===== src/rtl/proc_pkg.sv =====
// Shared types for the memory arbiter: FSM states, grant encoding and the bus command word.
// Combinational content only. There is no latency or backpressure.
package proc_pkg;

    typedef enum logic [1:0] {
        ARB_IDLE  = 2'd0,
        ARB_BUS_I = 2'd1,
        ARB_BUS_D = 2'd2
    } arb_state_t;

    typedef enum logic {
        GNT_I = 1'b0,
        GNT_D = 1'b1
    } arb_gnt_t;

    localparam logic [3:0] MEM_BE_ALL = 4'hF;

    typedef struct packed {
        logic        we;
        logic [31:0] adr;
        logic [31:0] wdata;
        logic [3:0]  be;
    } mem_cmd_t;

endpackage


===== src/rtl/mem_arbiter_if.sv =====
// Client-side (fetch/data) and memory-side signals of the arbiter, bundled as one interface.
// slave = arbiter view, master = processor/memory view. Flow control is req/valid, with one transaction outstanding.
interface mem_arbiter_if;
    logic        instr_req;
    logic [31:0] instr_adr;
    logic [31:0] instr_read;
    logic        instr_valid;

    logic        data_req;
    logic        data_we;
    logic [31:0] data_adr;
    logic [31:0] data_wdata;
    logic [3:0]  data_be;
    logic [31:0] data_rdata;
    logic        data_valid;

    logic        mem_req;
    logic        mem_we;
    logic [31:0] mem_adr;
    logic [31:0] mem_wdata;
    logic [3:0]  mem_be;
    logic [31:0] mem_rdata;
    logic        mem_valid;
    logic        bus_err;

    modport slave (
        input  instr_req, instr_adr, data_req, data_we, data_adr, data_wdata, data_be,
               mem_rdata, mem_valid,
        output instr_read, instr_valid, data_rdata, data_valid,
               mem_req, mem_we, mem_adr, mem_wdata, mem_be, bus_err
    );

    modport master (
        output instr_req, instr_adr, data_req, data_we, data_adr, data_wdata, data_be,
               mem_rdata, mem_valid,
        input  instr_read, instr_valid, data_rdata, data_valid,
               mem_req, mem_we, mem_adr, mem_wdata, mem_be, bus_err
    );
endinterface


===== src/rtl/arb_timer.sv =====
// Bus-phase watchdog: counts cycles while enabled and flags when the count reaches TIMEOUT-1.
// The expired flag is combinational from the count. Clear takes priority over enable, with no backpressure.
module arb_timer #(
    parameter int TIMEOUT = 16
) (
    input  logic CLK,
    input  logic RES,
    input  logic clr,
    input  logic en,
    output logic expired
);
    logic [7:0] cnt_q;
    logic [7:0] cnt_d;

    always_comb begin
        cnt_d = cnt_q;
        if (clr) begin
            cnt_d = '0;
        end else if (en) begin
            cnt_d = cnt_q + 8'd1;
        end
    end

    always_ff @(posedge CLK) begin
        if (RES) begin
            cnt_q <= '0;
        end else begin
            cnt_q <= cnt_d;
        end
    end

    assign expired = (cnt_q == 8'(TIMEOUT - 1));

endmodule


===== src/rtl/mem_arbiter.sv =====
// Shares one memory bus between fetch and data ports; MEM_ARB_RR_EN selects round-robin, else data has fixed priority.
// Latency: mem_req 1 cycle after the grant, client valid in the mem_valid/timeout cycle. Clients hold req until their valid.
module mem_arbiter
    import proc_pkg::*;
#(
    parameter int TIMEOUT = 16
) (
    input  logic          CLK,
    input  logic          RES,
    mem_arbiter_if.slave  bus
);
    arb_state_t state_q, state_d;
    logic       mem_req_q, mem_req_d;
    mem_cmd_t   cmd_q, cmd_d;
    arb_gnt_t   gnt;
    logic       bus_active;
    logic       done;
    logic       expired;
    logic       timer_clr;
`ifdef MEM_ARB_RR_EN
    arb_gnt_t   last_gnt_q, last_gnt_d;
`endif

    assign bus_active = (state_q != ARB_IDLE);
    assign done       = bus_active && (bus.mem_valid || expired);
    assign timer_clr  = !bus_active || done;

    arb_timer #(.TIMEOUT(TIMEOUT)) u_timer (
        .CLK     (CLK),
        .RES     (RES),
        .clr     (timer_clr),
        .en      (bus_active),
        .expired (expired)
    );

    // On a tie, round-robin picks the port that did not win last time.
    always_comb begin
`ifdef MEM_ARB_RR_EN
        gnt = (bus.data_req && (!bus.instr_req || last_gnt_q == GNT_I)) ? GNT_D : GNT_I;
`else
        gnt = bus.data_req ? GNT_D : GNT_I;
`endif
    end

    always_comb begin
        state_d   = state_q;
        mem_req_d = mem_req_q;
        cmd_d     = cmd_q;
`ifdef MEM_ARB_RR_EN
        last_gnt_d = last_gnt_q;
`endif
        case (state_q)
            ARB_IDLE: begin
                if (bus.instr_req || bus.data_req) begin
                    mem_req_d = 1'b1;
`ifdef MEM_ARB_RR_EN
                    last_gnt_d = gnt;
`endif
                    if (gnt == GNT_D) begin
                        state_d = ARB_BUS_D;
                        cmd_d   = '{we: bus.data_we, adr: bus.data_adr,
                                    wdata: bus.data_wdata, be: bus.data_be};
                    end else begin
                        state_d = ARB_BUS_I;
                        cmd_d   = '{we: 1'b0, adr: bus.instr_adr,
                                    wdata: 32'h0, be: MEM_BE_ALL};
                    end
                end
            end
            ARB_BUS_I, ARB_BUS_D: begin
                if (done) begin
                    state_d   = ARB_IDLE;
                    mem_req_d = 1'b0;
                end
            end
            default: begin
                state_d   = ARB_IDLE;
                mem_req_d = 1'b0;
            end
        endcase
    end

    always_ff @(posedge CLK) begin
        if (RES) begin
            state_q   <= ARB_IDLE;
            mem_req_q <= 1'b0;
            cmd_q     <= '0;
`ifdef MEM_ARB_RR_EN
            last_gnt_q <= GNT_I;
`endif
        end else begin
            state_q   <= state_d;
            mem_req_q <= mem_req_d;
            cmd_q     <= cmd_d;
`ifdef MEM_ARB_RR_EN
            last_gnt_q <= last_gnt_d;
`endif
        end
    end

    // Completions are suppressed while RES is high so an abandoned transaction never pulses.
    always_comb begin
        bus.instr_valid = 1'b0;
        bus.instr_read  = '0;
        bus.data_valid  = 1'b0;
        bus.data_rdata  = '0;
        bus.bus_err     = 1'b0;
        if (!RES && done) begin
            bus.bus_err = !bus.mem_valid;
            if (state_q == ARB_BUS_I) begin
                bus.instr_valid = 1'b1;
                bus.instr_read  = bus.mem_valid ? bus.mem_rdata : 32'h0;
            end else begin
                bus.data_valid  = 1'b1;
                bus.data_rdata  = bus.mem_valid ? bus.mem_rdata : 32'h0;
            end
        end
    end

    assign bus.mem_req   = mem_req_q;
    assign bus.mem_we    = cmd_q.we;
    assign bus.mem_adr   = cmd_q.adr;
    assign bus.mem_wdata = cmd_q.wdata;
    assign bus.mem_be    = cmd_q.be;

endmodule


===== src/flat_wrapper.sv =====
// flat-port wrapper written by rule: the top's interface ports become plain ports
module mem_arbiter_flat import proc_pkg::*;
#(
    parameter int TIMEOUT = 16
)
  (CLK, RES, bus_instr_req, bus_instr_adr, bus_data_req, bus_data_we, bus_data_adr, bus_data_wdata, bus_data_be, bus_mem_rdata, bus_mem_valid, bus_instr_read, bus_instr_valid, bus_data_rdata, bus_data_valid, bus_mem_req, bus_mem_we, bus_mem_adr, bus_mem_wdata, bus_mem_be, bus_bus_err);
  mem_arbiter_if bus_i ();
  input  logic CLK;
  input  logic RES;
  input wire logic [$bits(bus_i.instr_req)-1:0] bus_instr_req;
  input wire logic [$bits(bus_i.instr_adr)-1:0] bus_instr_adr;
  input wire logic [$bits(bus_i.data_req)-1:0] bus_data_req;
  input wire logic [$bits(bus_i.data_we)-1:0] bus_data_we;
  input wire logic [$bits(bus_i.data_adr)-1:0] bus_data_adr;
  input wire logic [$bits(bus_i.data_wdata)-1:0] bus_data_wdata;
  input wire logic [$bits(bus_i.data_be)-1:0] bus_data_be;
  input wire logic [$bits(bus_i.mem_rdata)-1:0] bus_mem_rdata;
  input wire logic [$bits(bus_i.mem_valid)-1:0] bus_mem_valid;
  output wire logic [$bits(bus_i.instr_read)-1:0] bus_instr_read;
  output wire logic [$bits(bus_i.instr_valid)-1:0] bus_instr_valid;
  output wire logic [$bits(bus_i.data_rdata)-1:0] bus_data_rdata;
  output wire logic [$bits(bus_i.data_valid)-1:0] bus_data_valid;
  output wire logic [$bits(bus_i.mem_req)-1:0] bus_mem_req;
  output wire logic [$bits(bus_i.mem_we)-1:0] bus_mem_we;
  output wire logic [$bits(bus_i.mem_adr)-1:0] bus_mem_adr;
  output wire logic [$bits(bus_i.mem_wdata)-1:0] bus_mem_wdata;
  output wire logic [$bits(bus_i.mem_be)-1:0] bus_mem_be;
  output wire logic [$bits(bus_i.bus_err)-1:0] bus_bus_err;
  assign bus_i.instr_req = bus_instr_req;
  assign bus_i.instr_adr = bus_instr_adr;
  assign bus_i.data_req = bus_data_req;
  assign bus_i.data_we = bus_data_we;
  assign bus_i.data_adr = bus_data_adr;
  assign bus_i.data_wdata = bus_data_wdata;
  assign bus_i.data_be = bus_data_be;
  assign bus_i.mem_rdata = bus_mem_rdata;
  assign bus_i.mem_valid = bus_mem_valid;
  assign bus_instr_read = bus_i.instr_read;
  assign bus_instr_valid = bus_i.instr_valid;
  assign bus_data_rdata = bus_i.data_rdata;
  assign bus_data_valid = bus_i.data_valid;
  assign bus_mem_req = bus_i.mem_req;
  assign bus_mem_we = bus_i.mem_we;
  assign bus_mem_adr = bus_i.mem_adr;
  assign bus_mem_wdata = bus_i.mem_wdata;
  assign bus_mem_be = bus_i.mem_be;
  assign bus_bus_err = bus_i.bus_err;
  mem_arbiter #(.TIMEOUT(TIMEOUT)) u_core (.CLK(CLK), .RES(RES), .bus(bus_i));
endmodule

===== config.mk =====
export PLATFORM = asap7
export DESIGN_NAME = mem_arbiter_flat
export DESIGN_NICKNAME = d
export VERILOG_FILES = /design/src/rtl/proc_pkg.sv /design/src/rtl/mem_arbiter_if.sv /design/src/rtl/arb_timer.sv /design/src/rtl/mem_arbiter.sv /design/src/flat_wrapper.sv
export SDC_FILE = /design/constraint.sdc
export NUM_CORES = 1
export LEC_CHECK = 0
export BUFFER_PORTS_ARGS = -buffer_cell BUFx2_ASAP7_75t_R
export CAP_MARGIN = 40
export CORE_ASPECT_RATIO = 0.9
export CORE_MARGIN = 1
export CORE_UTILIZATION = 51
export CORNER = TC
export DETAILED_ROUTE_END_ITERATION = 8
export PLACE_DENSITY = 0.95
export SLEW_MARGIN = 25
export SYNTH_ARGS = -nofsm -noshare
export SYNTH_HDL_FRONTEND = slang
export SYNTH_HIERARCHICAL = 1
export SYNTH_MINIMUM_KEEP_SIZE = 0
export SYNTH_SLANG_ARGS = --single-unit

===== constraint.sdc =====
# times in ps, capacitances in fF
create_clock -name CLK -period 1036 [get_ports CLK]
set_input_delay 207.2 -clock CLK [delete_from_list [all_inputs] [get_ports CLK]]
set_output_delay 207.2 -clock CLK [all_outputs]
set_load 3 [all_outputs]

# Word level (Yosys, flattened, before mapping)

Cells that the tools add are included.

Register bits after elaboration: 80
Output and inout port bits: 137
Logic and storage cells: 46

Add/sub/neg operators: 1
Equal/unequal tests: 5
Multiplexer cells: 19
Reductions and logical operators: 14

Operator list:

| operator            | count |
|---|---|
| $mux 32             | 5 |
| $mux 69             | 1 |
| $add 8x1->8 const B | 1 |
| $eq 8x4->1 const B  | 1 |
| $mux 1              | 8 |
| $mux 2              | 3 |
| $ne 2x1->1 const B  | 2 |
| $pmux 2 s2          | 1 |
| $reduce_and 2->1    | 2 |
| $reduce_or 2->1     | 2 |
| $logic_not 1->1     | 3 |
| $logic_or 1x1->1    | 3 |
| $eq 2x1->1 const B  | 1 |
| $eq 2x2->1 const B  | 1 |
| $logic_and 1x1->1   | 2 |
| $logic_not 2->1     | 1 |
| $pmux 1 s2          | 1 |
| $reduce_bool 2->1   | 1 |

# Logic depth before layout (Yosys ltp)

Gate-level depths: netlist of run 1.

Depth after elaboration: 5
Gate-level depth with buffers: 9

# By module

The synthesis of run 1 kept the hierarchy.

By module, submodules not included:

| module      | times used | cells an instance | area an instance (µm²) | seq. area each (µm²) |
|---|---|---|---|---|
| mem_arbiter | 1          | 508               | 59.034                 | 20.995 |
| arb_timer   | 1          | 38                | 5.395                  | 2.333 |

# Least setup slack after synthesis of run 1

No wires, ideal clock.

Path kind: input-to-output
Start point: in RES
End point: out bus_instr_read[10]
Data arrival time: 368.4 ps
Required time: 828.8 ps
Setup slack: 460.4 ps
Stages: 5
Path buffers: 2
Path through: BUFx3 INVx1 AND4x1 BUFx2 AND3x1

Longest elaborated chain between the ends: 3

RTL lines:

| item              | line               | RTL |
|---|---|---|
| start, declared   | flat_wrapper.sv:9  | `input logic RES;` |
| $logic_not 1->1   | mem_arbiter.sv:108 | `if (!RES && done) begin` |
| $logic_and 1x1->1 | mem_arbiter.sv:108 |  |
| $mux 32           | mem_arbiter.sv:108 |  |
| end, declared     | flat_wrapper.sv:19 | `output wire logic [$bits(bus_i.instr_read)-1:0] bus_instr_read;` |

No other way between the ends.

# Final worst setup path of run 1

Start point: in bus_mem_valid
End point: out bus_instr_read[23]

Longest elaborated chain between the ends: 4
Elaborated cells between the ends (all ways): 6
Those cells by class: mux (3); reduce/logical (3)

RTL lines:

| item              | line               | RTL |
|---|---|---|
| start, declared   | flat_wrapper.sv:18 | `input wire logic [$bits(bus_i.mem_valid)-1:0] bus_mem_valid;` |
| $logic_or 1x1->1  | mem_arbiter.sv:25  | `assign done = bus_active && (bus.mem_valid \|\| expired);` |
| $logic_and 1x1->1 | mem_arbiter.sv:25  |  |
| $logic_and 1x1->1 | mem_arbiter.sv:108 |  |
| $mux 32 *         | mem_arbiter.sv:108 |  |

Mark *: on every way between the ends. The rest lies on a longest branch, timed or not.

==> results_dict.tcl, run 1 <==
set metrics [dict create \
    status "complete, no violations" \
    maxCapViolCount 0 \
    setup_ws_ps 257.6 \
    clock_latency_ps 64 \
    grt_max_degree 67 \
    cts_tree "built" \
    utilization_pct 69.45 \
    wl_per_cell_um 1.775 \
    critPathKind "in -> out" \
    cpPeakStageDelay_ps 117 \
    hold_start "u_core/bus.mem_adr[5]" \
    cts_sinks 80 \
    yosys-top-cells-area "DFFHQNx1 36%, INVx1 9.7%, AND3x1 9.2%, AOI211x1 8.7%, OAI22x1 7.5%" \
    setup_violations 0 \
    start_util_pct 51.98 \
    drv_slew 0 \
    r2r_end "u_core/bus.mem_wdata[27]" \
    io_pins 275 \
    power_leakage_uw 0.07582 \
    clockRootBuffer "BUFx4" \
    cp_data_required_time_ps 829 \
    hpwl_um 1220 \
    worstMarginPinSlew_ps 221.5 \
    portBuffers 274 \
    antennaDiodeCount 0 \
    synth_top_area_cell "DFFHQNx1" \
    clk_pin_slew_ps 25 \
    final_cell_mix "274 x BUFx2, 143 x INVx1, 80 x DFFHQNx1" \
    wl_um 1553 \
    ff2ff_setup_slack_ps 686 \
    chipHeight_um 12.66 \
    core_um2 124.0 \
    clockBufferDepth 2 \
    cts_made_buffers 9 \
    dieArea_um2 175.3 \
    max_freq_ghz 1.285 \
    hp-class "reg -> reg" \
    cp_cell_sequence "BUFx2 > OR2x2 > AND4x1 > AND3x1 > BUFx2" \
    holdPathStages 1 \
    synth_top_area_share_pct 36.21 \
    drtPass1Iterations 3 \
    min_to "u_core/bus.mem_adr[5]" \
    num_vias 5573 \
    m3_usage_pct 19.96 \
    timing.rr.start "u_core/state_q[1]" \
    ys_ff_latch 80 \
    die-width_um 13.85 \
    crit_path_frequent_cell "BUFx2" \
    slew_headroom_pct 30.77 \
    final_common_cell "BUFx2" \
    post_cts_resized 0 \
    synth.avg_cell_area_um2 0.1180 \
    ys_warn_count 34 \
    fin_cells 875 \
    finClkSkew_ps 4.589 \
    p_per_area_nw_per_um2 3132 \
    post-place-ws_ps 271.5 \
    postRouteAntennaNets 0 \
    r2r_cells 4 \
    startpoint_type "primary input" \
    final_nets 930 \
    postCtsHoldBufs 0 \
    cp-end-kind "primary output" \
    peakVddDrop_v 0.001168 \
    vias_per_cell 6.369 \
    hold_viol 0 \
    area_growth_pct 33.63 \
    grt_pass1_vias 5148 \
    grt_pass1_wl_um 2417 \
    drc_errors 0 \
    first_iter_violations 187 \
    dp_cells 859 \
    syn-cell-area_um2 64.43 \
    seq_area_frac_synth_pct 36.21 \
    path_max_fanout 66 \
    busiest_layer "M2" \
    worst_path_max_delay_cell "AND4x1" \
    gr-usage-m2_pct 21.73 \
    arrival_ps 571 \
    finalCriticalPeriod_ps 778.4 \
    drive_gt1_share_pct 48.18 \
    syn_inst 546 \
    row_count 39 \
    grt_use_total_pct 10.52 \
    synth_nets 684 \
    fin_crit_sh_pct 75.13 \
    ctsHtreeMaxLevel 3 \
    grt-ovfl-total 0 \
    tns_ps 0 \
    rsz0062_at_grt "false" \
    postCtsSetupRepairBufs 0 \
    gp_congestion 0.5850 \
    grtUsagem4_pct 4.454 \
    yosys.cell_types.count 28 \
]
stage by stage:
stage | hold WS (ps) | instance area, um^2 | total power (uW)
floorplan | 56.38 | 64.43 | 171.1
global placement | 57.91 | 83.16 | 191.1
detailed placement | 57.72 | 83.49 | 192.0
CTS | 58.33 | 86.09 | 270.9
global route | 60.03 | 86.09 | 277.9
finish | 57.63 | 86.09 | 269.7
cells in the mapped netlist:
library cell	instances
NOR2x1	3
BUFx2	33
NAND3x1	1
DFFHQNx1	80
OAI22x1	33
BUFx12f	1
NAND2x2	1
BUFx4f	3
AOI211x1	32
OR3x1	3
AOI21x1	1
AND2x2	36
BUFx3	5
AND5x1	1
AND2x4	1
OR5x1	2
BUFx6f	4
OA211x2	34
OA21x2	10
INVx1	143
XOR2x2	3
NAND2x1	34
OR4x1	4
OAI21x1	3
AO21x1	2
AND4x1	3
OR2x2	2
AND3x1	68
metal layers:
| metal | up-vias | wire (um) |
|---|---|---|
| M4 | 187 | 164 |
| M6 | 0 | 0 |
| M1 | 2253 | - |
| M7 | - | 0 |
| M2 | 2736 | 516 |
| M5 | 0 | 146 |
| M3 | 397 | 726 |
cell families (layout without fill, tap and decap cells):
group,count (synthesis),count (layout),synth area share (%)
buffers and inverters,189,440,15.98
AO/OA/AOI/OAI,115,115,24.89
flip-flops,80,80,36.21
XOR/XNOR,3,3,0.7468
AND/OR/NAND/NOR,159,159,22.18
worst max-delay path by stage:
stage | from | end | slack, ps | cells after the start
floorplan | RES | bus_instr_read[10] | 460 | 5
global route | bus_mem_valid | bus_instr_read[30] | 255 | 5
finish | bus_mem_valid | bus_instr_read[23] | 258 | 5
global placement | bus_mem_valid | bus_instr_read[25] | 280 | 5
CTS | bus_mem_valid | bus_instr_read[19] | 271 | 5
detailed placement | bus_mem_valid | bus_instr_read[19] | 271 | 5
layout make-up:
class	count	area [um^2]
Fill cell	665	37.86
Timing Repair Buffer	281	20.82
Tap cell	78	2.274
Clock buffer	13	2.347
Multi-Input combinational cell	277	30.81
Clock inverter	3	0.2624
Inverter	143	6.255
Sequential cell	80	23.33
power breakdown:
part	leakage [uW]	total (uW)	internal [uW]	switching [uW]
logic	0.0542	77.5	34.0	43.4
clock network	0.00367	81.5	47.6	33.9
registers	0.0180	111	104	6.39
sequential cells by signal, summed over array words and instances, names as in the netlist:
register              cells
u_core/bus.mem_adr       32
u_core/u_timer/cnt_q      8
u_core/bus.mem_be         4
u_core/bus.mem_we         1
u_core/bus.mem_wdata     32
u_core/bus.mem_req        1
u_core/state_q            2
worst max-delay path: cells and delay by family:
| family | cells | cell delay [ps] |
|---|---|---|
| and+or+nand+nor | 3 | 220 |
| buffers and inverters | 2 | 122 |
Note: power is estimated with default switching activity, not from simulation.
==> inputs of run 2 (changes only) <==
--- a/config.mk
+++ b/config.mk
@@ -9,10 +9,10 @@
 export CAP_MARGIN = 40
 export CORE_ASPECT_RATIO = 0.9
 export CORE_MARGIN = 1
-export CORE_UTILIZATION = 51
+export CORE_UTILIZATION = 42
 export CORNER = TC
 export DETAILED_ROUTE_END_ITERATION = 8
-export PLACE_DENSITY = 0.95
+export PLACE_DENSITY = 0.86
 export SLEW_MARGIN = 25
 export SYNTH_ARGS = -nofsm -noshare
 export SYNTH_HDL_FRONTEND = slang
==> constraint.sdc (replaced) <==
# times in ps, capacitances in fF
create_clock -name CLK -period 640 [get_ports CLK]
set_input_delay 128 -clock CLK [delete_from_list [all_inputs] [get_ports CLK]]
set_output_delay 128 -clock CLK [all_outputs]
set_load 3 [all_outputs]
==> results_dict.tcl, run 2 (synthesis gave the netlist of run 1 again) <==
set metrics [dict create \
    row_count 43 \
    clockRootBuffer "BUFx4" \
    timing.rr.start "u_core/state_q[1]" \
    min_to "u_core/bus.mem_adr[26]" \
    holdPathStages 1 \
    hpwl_um 1272 \
    routed-wl-m4_um 258 \
    first_iter_violations 109 \
    worstMarginPinSlew_ps 213.5 \
    cp_cell_sequence "OR4x1 > INVx1 > AND5x1 > OR2x2 > AND4x1 > AND3x1 > BUFx2" \
    cp-end-kind "primary output" \
    core_um2 151.1 \
    wl_per_cell_um 1.813 \
    finalCriticalPeriod_ps 595.4 \
    cts_tree "built" \
    utilization_pct 57.17 \
    peakVddDrop_v 0.001842 \
    maxCapViolCount 0 \
    startpoint_type "flip-flop" \
    final_cell_mix "275 x BUFx2, 143 x INVx1, 80 x DFFHQNx1" \
    grt_use_total_pct 9.058 \
    wl_m2_um 567 \
    grt_pass1_wl_um 2453 \
    die-width_um 15.06 \
    postRouteAntennaNets 0 \
    m3WireLength_um 683 \
    cp_data_required_time_ps 512 \
    p_per_area_nw_per_um2 4800 \
    portBuffers 274 \
    rsz0062_at_grt "false" \
    tns_ps 0 \
    grt-ovfl-total 0 \
    cts_made_buffers 9 \
    finClkSkew_ps 3.302 \
    path_max_fanout 33 \
    clk_pin_slew_ps 25 \
    r2r_end "u_core/bus.mem_wdata[28]" \
    clockBufferDepth 2 \
    start_util_pct 42.64 \
    power_leakage_uw 0.07579 \
    area_growth_pct 34.08 \
    chipHeight_um 13.75 \
    clock_latency_ps 63 \
    crit_start "u_core/u_timer/cnt_q[0]" \
    ff2ff_setup_slack_ps 289 \
    hold_start "u_core/bus.mem_adr[26]" \
    postCtsSetupRepairBufs 0 \
    holdWs_ps 57.68 \
    grt_max_degree 66 \
    hold_viol 0 \
    grt_pass1_vias 4998 \
    r2r_cells 6 \
    post_cts_resized 0 \
    hp-class "reg -> reg" \
    drc_errors 0 \
    setup_violations 0 \
    drtPass1Iterations 4 \
    routed.top_layer "M5" \
    antennaDiodeCount 0 \
    final_nets 933 \
    critPathKind "reg -> out" \
    drv_slew 0 \
    io_pins 275 \
    worst_path_max_delay_cell "AND4x1" \
    fin_crit_sh_pct 93.03 \
    max_freq_ghz 1.680 \
    vias_per_cell 6.227 \
    dieArea_um2 207.0 \
    status "complete, no violations" \
    ctsHtreeMaxLevel 3 \
    cts_sinks 80 \
    slew_headroom_pct 33.29 \
    cpPeakStageDelay_ps 115 \
    postCtsHoldBufs 0 \
    arrival_ps 467 \
    final_common_cell "BUFx2" \
    gp_congestion 0.5604 \
    drive_gt1_share_pct 48.38 \
    num_vias 5517 \
    wl_um 1606 \
]
run 2: worst max path at each step:
stage,to,slack [ps],depth (start not counted)
CTS,bus_instr_read[30],49,7
floorplan,bus_instr_read[10],207,7
global placement,bus_instr_read[30],131,7
global route,bus_instr_read[30],31,7
finish,bus_instr_read[30],45,7
detailed placement,bus_instr_read[30],123,7
run 2: per-stage QoR:
step / cell area (um^2) / setup WS [ps] / instances / total power (uW)
2_1_floorplan: 64.43 / 207.4 / 546 / 276.9
5_1_grt: 86.39 / 30.82 / 886 / 428.5
6_report: 86.39 / 44.62 / 886 / 414.6
3_3_place_gp: 83.54 / 130.8 / 867 / 310.4
4_1_cts: 85.89 / 49.03 / 884 / 414.2
3_5_place_dp: 83.86 / 123.4 / 868 / 311.9
run 2: where the power goes:
group | internal [uW] | switching, uW
Clock | 52.6 | 54.2
Sequential | 169 | 10.3
Combinational | 57.6 | 70.9
run 2: metal layers:
metal,up-vias,track usage (%)
M7,-,0
M2,2695,19.39
M3,436,15.57
M4,127,6.156
M5,0,3.952
M1,2259,-
M6,0,0
run 2: area by class of cell:
cell class / instances / area (um^2)
inverter: 143 / 6.255
clock inverter: 4 / 0.3937
fill: 778 / 64.71
multi-input combinational: 277 / 30.81
clock buffer: 12 / 1.633
timing repair buffer: 284 / 21.46
sequential: 80 / 23.33
tap: 86 / 2.508
run 2: critical path: cells and delay by family (launching register included):
kind	cells	cell delay, ps
buf+inv	2	36
simple gates	5	279
flops	1	77
==> inputs of run 3 (changes only) <==
--- a/config.mk
+++ b/config.mk
@@ -13,6 +13,7 @@
 export CORNER = TC
 export DETAILED_ROUTE_END_ITERATION = 8
 export PLACE_DENSITY = 0.86
+export RECOVER_POWER = 25
 export SLEW_MARGIN = 25
 export SYNTH_ARGS = -nofsm -noshare
 export SYNTH_HDL_FRONTEND = slang
==> results_dict.tcl, run 3 (synthesis gave the netlist of run 1 again) <==
set metrics [dict create \
    vias_per_cell 6.225 \
    grt_pass1_vias 4998 \
    postRouteAntennaNets 0 \
    drtPass1Iterations 4 \
    drive_gt1_share_pct 48.38 \
    finalCriticalPeriod_ps 595.4 \
    setup_violations 0 \
    core_um2 151.1 \
    hold_start "u_core/bus.mem_adr[26]" \
    post_cts_resized 0 \
    final_cell_mix "277 x BUFx2, 143 x INVx1, 80 x DFFHQNx1" \
    grt_use_total_pct 9.058 \
    timing.rr.start "u_core/state_q[1]" \
    p_per_area_nw_per_um2 4806 \
    routed-wl-m4_um 258 \
    ff2ff_setup_slack_ps 286 \
    rsz0062_at_grt "false" \
    clockBufferDepth 2 \
    first_iter_violations 109 \
    max_freq_ghz 1.680 \
    portBuffers 274 \
    gp_congestion 0.5604 \
    switching_power_uw 135.4 \
    power_frac_seq_pct 43.2 \
    combPwrFrac_pct 31.0 \
    critPathKind "reg -> out" \
    wl_m2_um 567 \
    crit_end "bus_instr_read[30]" \
    cts_sinks 80 \
    crit_start "u_core/u_timer/cnt_q[0]" \
    drv_slew 0 \
    die-width_um 15.06 \
    final_nets 933 \
    dp_cells 868 \
    start_util_pct 42.64 \
    maxCapViolCount 0 \
    p_sw_share_pct 32.65 \
    startpoint_type "flip-flop" \
    peakVddDrop_v 0.001843 \
    fin_cells 886 \
    r2r_end "u_core/bus.mem_wdata[28]" \
    num_vias 5515 \
    m3WireLength_um 683 \
    wl_per_cell_um 1.813 \
    finClkSkew_ps 3.302 \
    worst_path_max_delay_cell "AND4x1" \
    worstMarginPinSlew_ps 234.2 \
    utilization_pct 57.12 \
    grt_pass1_wl_um 2453 \
    grt_max_degree 66 \
    path_max_fanout 33 \
    slew_headroom_pct 26.83 \
    fin_crit_sh_pct 93.03 \
    cts_made_buffers 9 \
    clock_latency_ps 63 \
    antennaDiodeCount 0 \
    hold_viol 0 \
    dieArea_um2 207.0 \
    multiInputGateArea_um2 30.81 \
    wl_um 1606 \
    arrival_ps 467 \
    cp_cell_sequence "OR4x1 > INVx1 > AND5x1 > OR2x2 > AND4x1 > AND3x1 > BUFx2" \
    cpPeakStageDelay_ps 115 \
    clockRootBuffer "BUFx4" \
    io_pins 275 \
    grt-ovfl-total 0 \
    tns_ps 0 \
    cts_tree "built" \
    cp-end-kind "primary output" \
    area_growth_pct 33.94 \
    drc_errors 0 \
    postCtsSetupRepairBufs 0 \
    power_leakage_uw 0.07560 \
    clk_pin_slew_ps 25 \
    ctsHtreeMaxLevel 3 \
    status "complete, no violations" \
    routed.top_layer "M5" \
    hp-class "reg -> reg" \
    postCtsHoldBufs 0 \
    clockPowerShare_pct 25.8 \
    row_count 43 \
    p_int_uw 279.3 \
    register_area_um2 23.33 \
    r2r_cells 6 \
    chipHeight_um 13.75 \
    cp_data_required_time_ps 512 \
    nFillCells 781 \
    final_common_cell "BUFx2" \
    hpwl_um 1272 \
]
run 3: stage by stage:
stage / setup WS [ps] / area, um^2 / hold slack (ps) / power [uW]
3_3_place_gp: 130.8 / 83.54 / 57.86 / 310.4
2_1_floorplan: 207.4 / 64.43 / 56.38 / 276.9
6_report: 44.62 / 86.30 / 57.68 / 414.8
4_1_cts: 49.03 / 85.89 / 58.45 / 414.2
5_1_grt: 30.82 / 86.30 / 59.03 / 428.6
3_5_place_dp: 123.4 / 83.86 / 57.76 / 311.9
run 3: worst min-delay path by stage:
stage,slack [ps],endpoint,depth (start not counted)
4_1_cts,58,u_core/bus.mem_adr[22],1
2_1_floorplan,56,u_core/bus.mem_adr[1],1
3_3_place_gp,58,u_core/bus.mem_adr[6],1
6_report,58,u_core/bus.mem_adr[26],1
5_1_grt,59,u_core/bus.mem_adr[22],1
3_5_place_dp,58,u_core/bus.mem_adr[14],1
run 3: cell type report:
class,instances,share of cell area [%]
Multi-Input combinational cell,277,35.70
Timing Repair Buffer,284,24.77
Clock buffer,12,1.892
Clock inverter,4,0.4562
Sequential cell,80,27.03
Tap cell,86,2.906
Inverter,143,7.248
run 3: critical path, delay by kind of cell (launching register included):
family / cells / cell delay, ps
AND/OR/NAND/NOR: 5 / 279
flip-flops: 1 / 77
buffers and inverters: 2 / 36
run 3: power by group through the flow:
stage	registers (uW)	logic (uW)	clock network (uW)
after global routing	180	135	114
after global placement	185	125	0
after CTS	179	127	108
final	179	129	107
after detailed placement	185	127	0
after floorplan	183	93.5	0
run 3: metal layers:
metal  up-vias  GRT usage [%]
M7           -              0
M6           0              0
M5           0          3.952
M4         127          6.156
M3         436          15.57
M2        2693          19.39
M1        2259              -
